<file path="src/rtl/uart_status_sender.sv">
// rtl/uart_status_sender.sv - UART frame sender for a sync byte, timestamp, status flags and XOR checksum
module uart_status_sender #(
    parameter int CLK_DIV    = 868,
    parameter int TIME_BYTES = 4,
    parameter int NUM_CH     = 4,
    parameter int PARITY_EN  = 0
) (
    input  logic                    clk,
    input  logic                    reset,
    input  logic [8*TIME_BYTES-1:0] time_value,
    input  logic [NUM_CH-1:0]       status,
    input  logic                    send_req,
    output logic                    tx,
    output logic                    busy,
    output logic                    done
);

    localparam logic [7:0]  SYNC_BYTE  = 8'hA5;
    localparam logic [2:0]  STATUS_IDX = 3'(TIME_BYTES + 1);
    localparam logic [2:0]  LAST_IDX   = 3'(TIME_BYTES + 2);
    localparam logic [15:0] DIV_LAST   = 16'(CLK_DIV - 1);
    // The stop bit spends its final cycle in NEXT, so STOP itself ends one cycle early.
    localparam logic [15:0] STOP_LAST  = 16'(CLK_DIV - 2);

    typedef enum logic [2:0] {IDLE, START, DATA, PARITY, STOP, NEXT} state_t;

    state_t                  state;
    logic [15:0]             div_cnt;
    logic [2:0]              bit_cnt;
    logic [2:0]              byte_idx;
    logic [7:0]              shreg;
    logic                    par_bit;
    logic [7:0]              csum;
    logic [8*TIME_BYTES-1:0] time_snap;
    logic [NUM_CH-1:0]       status_snap;
    logic [7:0]              status_byte;
    logic [7:0]              next_byte;
    logic [2:0]              next_idx;
    logic                    div_end;

    assign div_end = (div_cnt == DIV_LAST);

    // Status flags zero-extended into a byte, channel 0 in bit 0.
    always_comb begin
        status_byte = '0;
        status_byte[NUM_CH-1:0] = status_snap;
    end

    // Byte following the current one: timestamp MSB first, then status, then running checksum.
    always_comb begin
        next_idx  = byte_idx + 3'd1;
        next_byte = csum;
        if (next_idx == STATUS_IDX) begin
            next_byte = status_byte;
        end
        for (int k = 0; k < TIME_BYTES; k++) begin
            if (next_idx == 3'(k + 1)) begin
                next_byte = time_snap[8*(TIME_BYTES-1-k) +: 8];
            end
        end
    end

    // Frame sequencer: bit timing, byte selection, snapshot and registered outputs.
    always_ff @(posedge clk or posedge reset) begin
        if (reset) begin
            state       <= IDLE;
            div_cnt     <= '0;
            bit_cnt     <= '0;
            byte_idx    <= '0;
            shreg       <= '0;
            par_bit     <= 1'b0;
            csum        <= '0;
            time_snap   <= '0;
            status_snap <= '0;
            tx          <= 1'b1;
            busy        <= 1'b0;
            done        <= 1'b0;
        end else begin
            done <= 1'b0;
            case (state)
                IDLE: begin
                    if (send_req) begin
                        time_snap   <= time_value;
                        status_snap <= status;
                        shreg       <= SYNC_BYTE;
                        par_bit     <= ^SYNC_BYTE;
                        csum        <= SYNC_BYTE;
                        byte_idx    <= '0;
                        div_cnt     <= '0;
                        tx          <= 1'b0;
                        busy        <= 1'b1;
                        state       <= START;
                    end
                end
                START: begin
                    if (div_end) begin
                        div_cnt <= '0;
                        bit_cnt <= '0;
                        tx      <= shreg[0];
                        state   <= DATA;
                    end else begin
                        div_cnt <= div_cnt + 16'd1;
                    end
                end
                DATA: begin
                    if (div_end) begin
                        div_cnt <= '0;
                        if (bit_cnt == 3'd7) begin
                            if (PARITY_EN != 0) begin
                                tx    <= par_bit;
                                state <= PARITY;
                            end else begin
                                tx    <= 1'b1;
                                state <= STOP;
                            end
                        end else begin
                            bit_cnt <= bit_cnt + 3'd1;
                            shreg   <= {1'b0, shreg[7:1]};
                            tx      <= shreg[1];
                        end
                    end else begin
                        div_cnt <= div_cnt + 16'd1;
                    end
                end
                PARITY: begin
                    if (div_end) begin
                        div_cnt <= '0;
                        tx      <= 1'b1;
                        state   <= STOP;
                    end else begin
                        div_cnt <= div_cnt + 16'd1;
                    end
                end
                STOP: begin
                    if (div_cnt == STOP_LAST) begin
                        div_cnt <= '0;
                        state   <= NEXT;
                    end else begin
                        div_cnt <= div_cnt + 16'd1;
                    end
                end
                NEXT: begin
                    if (byte_idx != LAST_IDX) begin
                        byte_idx <= next_idx;
                        shreg    <= next_byte;
                        par_bit  <= ^next_byte;
                        csum     <= csum ^ next_byte;
                        div_cnt  <= '0;
                        tx       <= 1'b0;
                        state    <= START;
                    end else begin
                        done <= 1'b1;
                        // A request present as the frame closes starts the next frame with no idle bit.
                        if (send_req) begin
                            time_snap   <= time_value;
                            status_snap <= status;
                            shreg       <= SYNC_BYTE;
                            par_bit     <= ^SYNC_BYTE;
                            csum        <= SYNC_BYTE;
                            byte_idx    <= '0;
                            div_cnt     <= '0;
                            tx          <= 1'b0;
                            state       <= START;
                        end else begin
                            busy  <= 1'b0;
                            state <= IDLE;
                        end
                    end
                end
                default: begin
                    state <= IDLE;
                end
            endcase
        end
    end

endmodule
</file>
<file path="config.mk">
export PLATFORM = asap7
export DESIGN_NAME = uart_status_sender
export DESIGN_NICKNAME = d
export VERILOG_FILES = /design/src/rtl/uart_status_sender.sv
export SDC_FILE = /design/constraint.sdc
export NUM_CORES = 1
export LEC_CHECK = 0
export BUFFER_PORTS_ARGS = -buffer_cell BUFx2_ASAP7_75t_R
export CORE_MARGIN = 0.5
export CORE_UTILIZATION = 60
export CORNER = TC
export CTS_BUF_LIST = BUFx8_ASAP7_75t_R BUFx16f_ASAP7_75t_R
export DETAILED_ROUTE_END_ITERATION = 6
export MAX_ROUTING_LAYER = M5
export PLACE_DENSITY = 0.84
export RECOVER_POWER = 50
export SLEW_MARGIN = 10
export SYNTH_ARGS = -nofsm -noshare
export SYNTH_HDL_FRONTEND = slang
export SYNTH_SLANG_ARGS = --single-unit
</file>
<file path="constraint.sdc">
# times in ps, capacitances in fF
create_clock -name clk -period 382 [get_ports clk]
set_clock_uncertainty 5 [all_clocks]
set_input_delay 19.1 -clock clk [delete_from_list [all_inputs] [get_ports clk]]
set_output_delay 19.1 -clock clk [all_outputs]
set_load 2 [all_outputs]
</file>
; Word level (Yosys, flattened, before mapping)
; Cells that the tools add are included.
[word_totals]
ff_bits = 80
inputBits = 39
output_inout_bits = 3
word_cells = 104
[classes]
n_mux = 53
n_reduce_logical = 13
n_bitwise = 1
n_eq_ne = 23
n_addsub = 3
[op_table]
columns = cell, n
row1 = 8-bit 2-to-1 mux, 11
row2 = 16-bit 2-to-1 mux, 4
row3 = 32-bit 2-to-1 mux, 2
row4 = 16-bit one-hot mux with 4 select lines, 1
row5 = 32-bit one-hot mux with 2 select lines, 1
row6 = 3-bit 2-to-1 mux, 11
row7 = 16-bit by 10-bit equality test with 1-bit output (second input constant), 2
row8 = 8-bit one-hot mux with 3 select lines, 1
row9 = 2-bit != test (second input constant), 9
row10 = 3-bit one-hot mux with 6 select lines, 1
row11 = 16-bit by 1-bit adder with 16-bit output (second input constant), 1
row12 = 8-bit one-hot mux with 2 select lines, 1
row13 = 3-bit equality test (second input constant), 5
row14 = 1-bit 2-to-1 mux, 13
row15 = 3-bit by 2-bit equality test with 1-bit output (second input constant), 4
row16 = 3-bit one-hot mux with 2 select lines, 2
row17 = 4-bit AND reduction, 3
row18 = 4-bit 2-to-1 mux, 2
row19 = 4-bit one-hot mux with 2 select lines, 1
row20 = 8-bit bitwise XOR, 1
row21 = 3-bit by 1-bit adder with 3-bit output (second input constant), 2
row22 = 3-bit by 1-bit equality test with 1-bit output (second input constant), 2
row23 = 6-bit AND reduction, 1
row24 = 1-bit one-hot mux with 5 select lines, 1
row25 = other kinds (10), 11

; Logic depth before layout (Yosys ltp)
; Gate-level depths: netlist of run 1.
[logic_depth]
depth_word = 10
depth_mapped = 9
mapped_depth_nobuf = 6

; Worst setup path after synthesis of run 1
; No wires, ideal clock.
[synth_path]
path_kind = reg2reg
startpoint = register div_cnt[1]
endpoint = register div_cnt[14]
setup_ps = 8.4
synth_period_minus_slack_ps = 330.0
t_arrival_ps = 316.6
path_stages_with_launch = 8
slack_ps = 52.0
cell_sequence = DFFASRHQNx1 > OR5x1 > OR4x1 > BUFx3 > OR3x1 > OR2x2 > AO221x1 > AO21x2
[synth_between]
elab_chain_len = 3
[synth_lines]
columns = item, line_no
row1 = start: declaration, 28  ; logic [15:0] div_cnt;
row2 = start signal: assignment, 102  ; div_cnt <= div_cnt + 16'd1;
row3 = start signal: assignment, 122  ; div_cnt <= div_cnt + 16'd1;
row4 = start signal: assignment, 131  ; div_cnt <= div_cnt + 16'd1;
row5 = 16-bit by 1-bit adder with 16-bit output (tied with other cells), --
row6 = "16-bit 2-to-1 mux, on equally long branches", --
row7 = 16-bit one-hot mux with 4 select lines *, 80  ; case (state)
; Mark *: on every way between the ends. The rest lies on a longest branch, timed or not.
; A chain may end at the register's enable or synchronous reset.

; Worst setup path in the final report of run 1
[layout_path]
startpoint = register byte_idx[1]
endpoint = register time_snap[9]
[layout_between]
elab_chain_len = 3
[layout_lines]
columns = item, line_no
row1 = start: declaration, 30  ; logic [2:0] byte_idx;
row2 = start signal: assignment, 144  ; byte_idx <= next_idx;
row3 = 3-bit != test, 143  ; if (byte_idx != LAST_IDX) begin
row4 = 2-bit != test (no line), --
row5 = 2-bit AND reduction (no line), --
row6 = end signal: assignment, 83  ; time_snap <= time_value;
row7 = end signal: assignment, 155  ; time_snap <= time_value;
row8 = end: declaration, 34  ; logic [8*TIME_BYTES-1:0] time_snap;
; No other way between the ends.

==> results of run 1 <==
## power by group through the flow
stage	sequential [µW]	clock, µW	combinational, µW
6_report	364	172	399
5_1_grt	368	180	415
3_3_place_gp	367	0	374
2_1_floorplan	357	0	345
4_1_cts	362	171	395
3_5_place_dp	367	0	382
## per-layer routing
| layer | wire, µm | global-route usage | vias to the layer above |
|---|---|---|---|
| M6 | 0 | - | 0 |
| M7 | 0 | - | - |
| M5 | 38 | 0.0397 | 0 |
| M4 | 155 | 0.0195 | 31 |
| M1 | - | - | 1999 |
| M2 | 479 | 0.320 | 2822 |
| M3 | 748 | 0.276 | 414 |
## state kept, by name, indices dropped and copies added, names as in the netlist
name,cells
state,3
byte_idx,3
bit_cnt,3
done,1
div_cnt,16
status_snap,4
tx,1
shreg,8
busy,1
csum,8
time_snap,32
## tightest hold or removal path, stage by stage
cell	delay [ps]
BUFx2	15
BUFx2	18
OA21x2	22
## worst paths after layout
check,start,end,slack (ps),depth (start not counted)
setup / recovery,byte_idx[1],time_snap[9],19,8
hold / removal,status[3],status_snap[3],2,3
setup reg to reg,byte_idx[1],time_snap[9],19,8
hold reg to reg,shreg[7],shreg[7],53,1
max in group asynchronous,reset,shreg[0],201,5
min in group asynchronous,reset,div_cnt[11],29,4
## synth_stat cells (5+ instances only)
master        n  area [µm²]
OA21x2       65        6.63
NOR2x1        9       0.787
OAI22x1       5       0.729
DFFASRHQNx1  80        30.3
AND2x2       24        2.10
OR4x1         5       0.510
OAI21x1      21        2.45
AND3x1       22        1.92
OR2x2        13        1.14
NAND2x1      50        4.37
AO21x1       61        5.34
AOI21x1      11        1.28
INVx1        33        1.44
OA211x2       6       0.700
AOI22x1       5       0.729
AO221x1       8        1.17
OR3x1        12        1.05
BUFx2        30        2.19
AND4x1        5       0.510
## logic make-up (layout without fill, tap and decap cells)
| kind of cell | after synthesis | after routing |
|---|---|---|
| DFF | 80 | 80 |
| other | 1 | 80 |
| AOI/OAI and AO/OA | 193 | 193 |
| buffers and inverters | 65 | 177 |
| and+or+nand+nor | 146 | 146 |
## per-stage QoR
step                      total power (µW)  area [µm²]  std cells  hold slack [ps]  setup WS, ps
after floorplan                        702        71.5        564             24.8          52.0
after global placement                 742        76.0        668             33.0          33.3
after detailed placement               749        76.0        668             34.0          32.9
after CTS                              928        83.0        753           0.0467          30.5
after global routing                   963        83.0        754            0.246          15.2
final                                  934        83.0        754             1.54          19.3
## cell usage in the layout (no fill, tap or decap), types with 6 or more instances in the layout
cell         count
NAND2x1         50
BUFx2          113
BUFx3           14
AND3x1          22
AND2x2          24
OAI21x1         21
DFFASRHQNx1     80
OR2x2           13
TIEHIx1         80
AO221x1          8
NOR2x1           9
OR3x1           12
AO21x1          61
OA21x2          65
OA211x2          6
AOI21x1         11
BUFx8            9
INVx1           36
## what timing repair did
item,CTS,global route
setup buffers,0,0
hold buffers,69,1
endpoints found under the setup margin,0,0
hold endpoints to repair,51,1
## layout make-up
cell class | count | area (µm²)
Tie cell | 80 | 3.50
Timing Repair Buffer | 128 | 9.67
Sequential cell | 80 | 30.3
Clock inverter | 7 | 0.379
Clock buffer | 9 | 1.57
Tap cell | 78 | 2.27
Inverter | 33 | 1.44
Fill cell | 522 | 28.4
Multi-Input combinational cell | 339 | 33.8
==> results.md, run 1 <==
* Yosys warning count at 1
* Comb pwr share at 0.427
* Routability congestion estimate at 0.600
* CTS tree: done
* Async S/R FF share, synth at 1.00
* Buf/Inv on CP at 3
* Clock Root Buffer: BUFx8
* Period utilization at 0.949
* Post-synthesis simple-gate area fraction at 0.193
* CTS H-tree lvls at 3
* Power share of the clock group at 0.184
* Clock tree buffer depth at 2
* Critical path, cell by cell: BUFx3, INVx1, AND3x1, AND2x2, OAI21x1, BUFx10, NAND2x1, OA21x2
* Seq/Total Area, Yosys at 0.445
* Post-CTS Resized at 0
* Starting Density at 0.611
* NetSw at 336 µW
* Critical path type: flip-flop to flip-flop
* Std-Cell Rows at 39
* Largest family of logic cells by synthesized area: compound AO/OA/AOI/OAI gates
* Post-synthesis xor/xnor area fraction at 0
* Port Buffer Count at 41
* Worst Path Required at 412 ps
* Largest net degree at the start of global routing at 62
* First-pass iteration count of the detailed router at 4
* Worst setup EP type: flip-flop
* Hold Path Class: input pin to flip-flop
* Final Slew Violations at 0
* # IOs at 42
* Clock sinks at 80
* Core area at 111 µm²
* Wire per inst at 1.88 µm
* First-pass GRT wire length at 2.35 mm
* Adder-Cell Fraction of Synth Area at 0
* Synthesis-to-finish area growth at 21.9%
* Synth cell types at 32
* Global route overflow at 0
* DP HPWL at 972 µm
* Post-route DRC at 0
* Outcome: finished clean
* Layout net count at 710
* Share of layout cells above drive strength 1 at 0.377
* Worst path slowest cell: DFFASRHQNx1
* Routed via count at 5266
* Final Hold Fails at 0
* Unrepaired setup endpoints after global routing: false
* Int Power at 598 µW
* Chip height at 11.7 µm
* Slowest stage delay, CP at 71 ps
* Relative slew slack at 0.472
* Worst-Skew Late Latency at 54 ps
* TritonCTS buffer count at 9
* Mapped cell area at 68.1 µm²
* Ant. Diodes at 0
* Synth Area per Inst at 0.140 µm²
* Critical path startpoint category: flip-flop
* Final core utilization at 0.745
* Vias in the first global route at 5008
* Crit Path Max Fanout at 61
* PwrDens at 11300 nW/µm²
* Lkg Pwr at 0.0622 µW
* DRT antenna net count at 0
* Total track usage at 0.174
* Peak VDD IR at 0.00403 V
* WL final at 1.42 mm
* Number of synthesized register bits at 80
* Fmax at 2.76 GHz
* Sw Share at 0.360
* CTS clk-pin slew, worst paths at 16 ps
* Worst EP arrival at 393 ps
* Max_cap viols at 0
* TNS Setup at 0 ps
* Die area at 136 µm²
* Die Wd at 11.7 µm
* Cell family with most CP delay: buffers and inverters
* Fin crit period at 363 ps
* Syn Inst Count at 485
* Part of the power in registers at 0.389
* Final setup violation count at 0
* Post-synthesis compound-gate area fraction at 0.304
* Routed vias/inst at 6.98
* Top FF cell, synth: DFFASRHQNx1
* Iteration-0 DRC Markers at 186
* Worst-margin pin slew at 169 ps
Note: power is estimated with default switching activity, not from simulation.
==> run 2: changes to the inputs <==
PLACE_DENSITY = 0.92   (was 0.84)
==> results.md, run 2 (same netlist as run 1, synthesis figures left out) <==
* Outcome: finished clean
* Fmax at 2.78 GHz (+0.98%)
* Die Wd at 11.7 µm (unchanged)
* Total track usage at 0.185 (+0.0112)
* Worst-Skew Late Latency at 56 ps (+2 ps)
* Final Hold Fails at 0 (unchanged)
* Worst EP arrival at 392 ps (about the same)
* Lkg Pwr at 0.0635 µW (+2.0%)
* Starting Density at 0.611 (unchanged)
* CTS H-tree lvls at 3 (unchanged)
* Peak VDD IR at 0.00459 V (+14%)
* Chip height at 11.7 µm (unchanged)
* Global route overflow at 0 (unchanged)
* Routability congestion estimate at 0.606 (+1.1%)
* Fin crit period at 359 ps (-3.51 ps)
* Min Hold Slack at 0.373 ps (-1.17 ps)
* Slowest stage delay, CP at 79 ps (+8 ps)
* Layout net count at 714 (+0.56%)
* DRT antenna net count at 0 (unchanged)
* Routed vias/inst at 7.44 (+6.6%)
* # IOs at 42 (unchanged)
* Clock sinks at 80 (unchanged)
* Period utilization at 0.940 (-0.00919)
* Share of layout cells above drive strength 1 at 0.384 (+0.00660)
* Setup Slack @ Placement at 28.0 ps (-4.84 ps)
* Die area at 136 µm² (unchanged)
* Ant. Diodes at 0 (unchanged)
* Critical path startpoint category: flip-flop
* Port Buffer Count at 41 (unchanged)
* Commonest non-fill, non-tap cells in the layout: BUFx2, DFFASRHQNx1, TIEHIx1, OA21x2, AO21x1
* Max reg flops at 32 (unchanged)
* Critical path type: flip-flop to flip-flop
* WL final at 1.59 mm (+12%)
* Commonest non-fill, non-tap cell in the layout: BUFx2
* PwrDens at 11500 nW/µm² (+2.2%)
* TritonCTS buffer count at 9 (unchanged)
* Placed cell areas at 76.2 µm² (+0.23%)
* Core area at 111 µm² (unchanged)
* Final core utilization at 0.750 (+0.00510)
* Max_cap viols at 0 (unchanged)
* Post-CTS Resized at 0 (unchanged)
* Worst-margin pin slew at 312 ps (+143 ps)
* Final Slew Violations at 0 (unchanged)
* Iteration-0 DRC Markers at 148 (-20%)
* Post-route DRC at 0 (unchanged)
* Clock Root Buffer: BUFx8
* Wire per inst at 2.10 µm (+12%)
* TNS Setup at 0 ps (unchanged)
* First-pass iteration count of the detailed router at 4 (unchanged)
* Unrepaired setup endpoints after global routing: false
* Vias in the first global route at 5009 (+0.020%)
* Std-Cell Rows at 39 (unchanged)
* Relative slew slack at 0.0257 (-0.447)
* Crit Path Max Fanout at 20 (-67%)
* Routed via count at 5642 (+7.1%)
* CTS clk-pin slew, worst paths at 19 ps (+3 ps)
* Largest net degree at the start of global routing at 38 (-39%)
* DP HPWL at 969 µm (-0.34%)
* Worst setup EP type: flip-flop
* Biggest register: time_snap
* Final setup violation count at 0 (unchanged)
* Hold Path Class: input pin to flip-flop
* Worst Path Required at 415 ps (+3 ps)
* Clock tree buffer depth at 2 (unchanged)
* Post-route cell area at 83.6 µm² (+0.69%)
* Worst path slowest cell: AO21x1
* Critical path, cell by cell: AND4x1, AND5x1, NAND2x1, AO21x1, AO221x1, AO21x2
* CTS tree: done
* Regs by FF count: time_snap x32, div_cnt x16
* Synthesis-to-finish area growth at 22.8%
* First-pass GRT wire length at 2.45 mm (+4.6%)
* Final WS setup at 22.8 ps (+3.51 ps)
==> run 2: changes by cell type in the layout (fill, tap and decap cells not counted) <==
| cell | change |
|---|---|
| INVx5 | +1 |
| INVx2 | -2 |
| BUFx8 | +1 |
| INVx1 | -2 |
| BUFx6f | +2 |
| BUFx3 | +3 |
| INVx3 | +2 |
| BUFx10 | -1 |
==> run 2: path summary, 6_finish.rpt <==
kind | startpoint | end | slack (ps) | depth (start not counted)
max in group asynchronous | reset | time_snap[8] | 162 | 4
min reg2reg | shreg[7] | shreg[7] | 53 | 1
min | time_value[29] | time_snap[29] | 0.4 | 3
max | div_cnt[10] | div_cnt[14] | 23 | 6
min in group asynchronous | reset | div_cnt[3] | 50 | 3
max reg2reg | div_cnt[10] | div_cnt[14] | 23 | 6
==> run 2: layout make-up <==
type / count / area, µm²
Timing Repair Buffer: 132 / 10.0
Tie cell: 80 / 3.50
Multi-Input combinational cell: 339 / 33.8
Clock inverter: 6 / 0.423
Clock buffer: 10 / 1.75
Inverter: 33 / 1.44
Sequential cell: 80 / 30.3
Fill cell: 440 / 27.9
Tap cell: 78 / 2.27
==> run 2: stage by stage <==
stage               total power [µW]  instances
floorplan                        702        564
global placement                 739        670
detailed placement               748        670
CTS                              941        750
global route                     984        758
finish                           962        758
==> run 2: per-layer routing <==
metal  vias to the layer above  routed length (µm)  GRT usage
M7                           -                   0          -
M6                           0                   0          -
M5                           0                  52     0.0397
M4                          54                 189     0.0296
M3                         575                 867      0.310
M2                        3006                 484      0.313
M1                        2007                   -          -
==> run 2: critical path, delay by kind of cell (launching register included) <==
kind | cells | cell delay [ps]
and+or+nand+nor | 3 | 100
AOI/OAI and AO/OA | 3 | 157
DFF | 1 | 78
==> run 2: report_power, final <==
group	leakage, µW	internal (µW)	total, µW	switching, µW
Sequential	0.0138	307	364	56.9
Clock	0.00282	94.6	187	92.8
Combinational	0.0469	205	410	205
Total	0.0635	607	962	355
==> run 2: timing repair <==
| item | 4_1_cts | 5_1_grt |
|---|---|---|
| hold buffers | 64 | 6 |
| endpoints found under the hold margin | 68 | 6 |
| endpoints found under the setup margin | 0 | 1 |
| setup buffers | 0 | 2 |
==> run 3: changes to the inputs <==
PLACE_DENSITY = 0.91   (was 0.92)
==> results.md, run 3 (same netlist as run 1, synthesis figures left out) <==
* Lkg Pwr at 0.0631 µW (-0.59%)
* Unrepaired setup endpoints after global routing: false
* Worst Hold Path Cells at 4 (+1)
* Worst path slowest cell: DFFASRHQNx1
* Peak VDD IR at 0.00532 V (+16%)
* DP HPWL at 946 µm (-2.4%)
* Layout Cells excl Fill at 756 (-0.26%)
* Worst Path Required at 414 ps (about the same)
* Port Buffer Count at 41 (unchanged)
* PwrDens at 11500 nW/µm² (+0.14%)
* Commonest non-fill, non-tap cells in the layout: BUFx2, DFFASRHQNx1, TIEHIx1, OA21x2, AO21x1
* Clock Root Buffer: BUFx8
* Max reg flops at 32 (unchanged)
* R2R depth at 7 (+1)
* Core area at 111 µm² (unchanged)
* Die Wd at 11.7 µm (unchanged)
* Ant. Diodes at 0 (unchanged)
* Outcome: finished clean
* Wire length on M3 at 802 µm (-7.5%)
* Clock sinks at 80 (unchanged)
* M4 WL post-DR at 166 µm (-12%)
* Biggest register: time_snap
* Regs by FF count: time_snap x32, div_cnt x16
* Post-CTS Resized at 0 (unchanged)
* Reg-to-Reg End: time_snap[11]
* WL final at 1.46 mm (-8.2%)
* Worst Setup SP: byte_idx[1]
* Cell family with most CP delay: simple AND/OR/NAND/NOR gates
* Hold Crit Endpoint: time_snap[5]
* Routability congestion estimate at 0.602 (-0.71%)
* Wire per inst at 1.93 µm (-8.0%)
* CTS clk-pin slew, worst paths at 18 ps (-2 ps)
* Period utilization at 0.958 (+0.0173)
* Max_cap viols at 0 (unchanged)
* DR top layer: M5
* Worst setup EP type: flip-flop
* Final Hold Fails at 0 (unchanged)
* Chip height at 11.7 µm (unchanged)
* CTS tree: done
* Fmax at 2.73 GHz (-1.8%)
* Critical register-to-register path startpoint: byte_idx[1]
* Crit Path Max Fanout at 72 (+260%)
* First-pass GRT wire length at 2.39 mm (-2.6%)
* Total track usage at 0.177 (-0.00784)
* Critical path, cell by cell: INVx1, AND3x1, AND2x2, OAI21x1, BUFx10, NAND2x1, OA21x2
* Slowest stage delay, CP at 93 ps (+14 ps)
* Buf/Inv on CP at 2 (+2)
* Final Slew Violations at 0 (unchanged)
* Starting Density at 0.611 (unchanged)
* CTS H-tree lvls at 3 (unchanged)
* Post-CTS Setup Inserts at 0 (unchanged)
* Worst reg2reg setup slack at 16 ps (-7 ps)
* Setup Slack @ Placement at 37.9 ps (+9.84 ps)
* Routed via count at 5546 (-1.7%)
* Final WS setup at 16.2 ps (-6.60 ps)
* Clock tree buffer depth at 2 (unchanged)
* Hold Path Class: input pin to flip-flop
* Post-route cell area at 83.5 µm² (about the same)
* TNS Setup at 0 ps (unchanged)
* Worst-margin pin slew at 259 ps (-52.4 ps)
* Worst EP arrival at 398 ps (+6 ps)
* Std-Cell Rows at 39 (unchanged)
* Final setup violation count at 0 (unchanged)
* M2 WL at 468 µm (-3.3%)
* Commonest non-fill, non-tap cell in the layout: BUFx2
* Layout net count at 712 (-0.28%)
* Tot Pwr at 962 µW (about the same)
* Relative slew slack at 0.189 (+0.164)
* Hold_sp: time_value[5]
* Placed cell count at 667 (-0.45%)
* Synthesis-to-finish area growth at 22.7% (about the same)
* Placed cell areas at 76.0 µm² (-0.27%)
* Global route overflow at 0 (unchanged)
* Critical path type: flip-flop to flip-flop
* # IOs at 42 (unchanged)
* Post-route DRC at 0 (unchanged)
* TritonCTS buffer count at 9 (unchanged)
* First-pass iteration count of the detailed router at 4 (unchanged)
* Critical path startpoint category: flip-flop
* Routed vias/inst at 7.34 (-1.4%)
* Largest net degree at the start of global routing at 73 (+92%)
* DRT antenna net count at 0 (unchanged)
* Die area at 136 µm² (unchanged)
* Fin crit period at 366 ps (+6.60 ps)
* Vias in the first global route at 4951 (-1.2%)
* Share of layout cells above drive strength 1 at 0.382 (-0.00182)
* Iteration-0 DRC Markers at 127 (-14%)
* Worst-Skew Late Latency at 55 ps (about the same)
* Hold buffer count at cts at 72 (+13%)
[run 3: worst max-delay path by stage]
| stage | endpoint | slack (ps) | cells after the start |
|---|---|---|---|
| 2_1_floorplan | div_cnt[14] | 52 | 7 |
| 6_report | time_snap[11] | 16 | 7 |
| 3_3_place_gp | div_cnt[14] | 44 | 6 |
| 4_1_cts | div_cnt[14] | 34 | 6 |
| 5_1_grt | div_cnt[14] | 18 | 6 |
| 3_5_place_dp | div_cnt[14] | 38 | 6 |
[run 3: worst reg2reg max path: stages (launching register included)]
cell         delay [ps]
DFFASRHQNx1          93
INVx1                29
AND3x1               45
AND2x2               33
OAI21x1              12
BUFx10               33
NAND2x1              73
OA21x2               27
[run 3: power breakdown]
part | leakage (µW) | total, µW | switching [µW] | internal (µW)
clock | 0.00304 | 194 | 91.2 | 103
sequential | 0.0138 | 369 | 61.2 | 307
combinational | 0.0463 | 400 | 196 | 204
[run 3: stage by stage]
| stage | hold WS (ps) | util |
|---|---|---|
| 6_report | 15.8 | 0.749 |
| 5_1_grt | 15.0 | 0.749 |
| 4_1_cts | 0.0662 | 0.749 |
| 3_5_place_dp | 41.3 | 0.682 |
| 3_3_place_gp | 41.2 | 0.682 |
| 2_1_floorplan | 24.8 | - |
[run 3: layer usage]
layer / vias up / track usage
M7: - / -
M6: 0 / -
M5: 0 / 0.0324
M4: 37 / 0.0192
M1: 2003 / -
M2: 3006 / 0.315
M3: 500 / 0.296
[run 3: cell type report]
cell class / count / area [µm²]
inverters: 33 / 1.44
clock inverters: 5 / 0.379
multi-input cells: 339 / 33.8
clock buffers: 11 / 1.92
flip-flops and latches: 80 / 30.3
repair buffers: 130 / 9.81
tie cells: 80 / 3.50
fillers: 459 / 27.9
well taps: 78 / 2.27
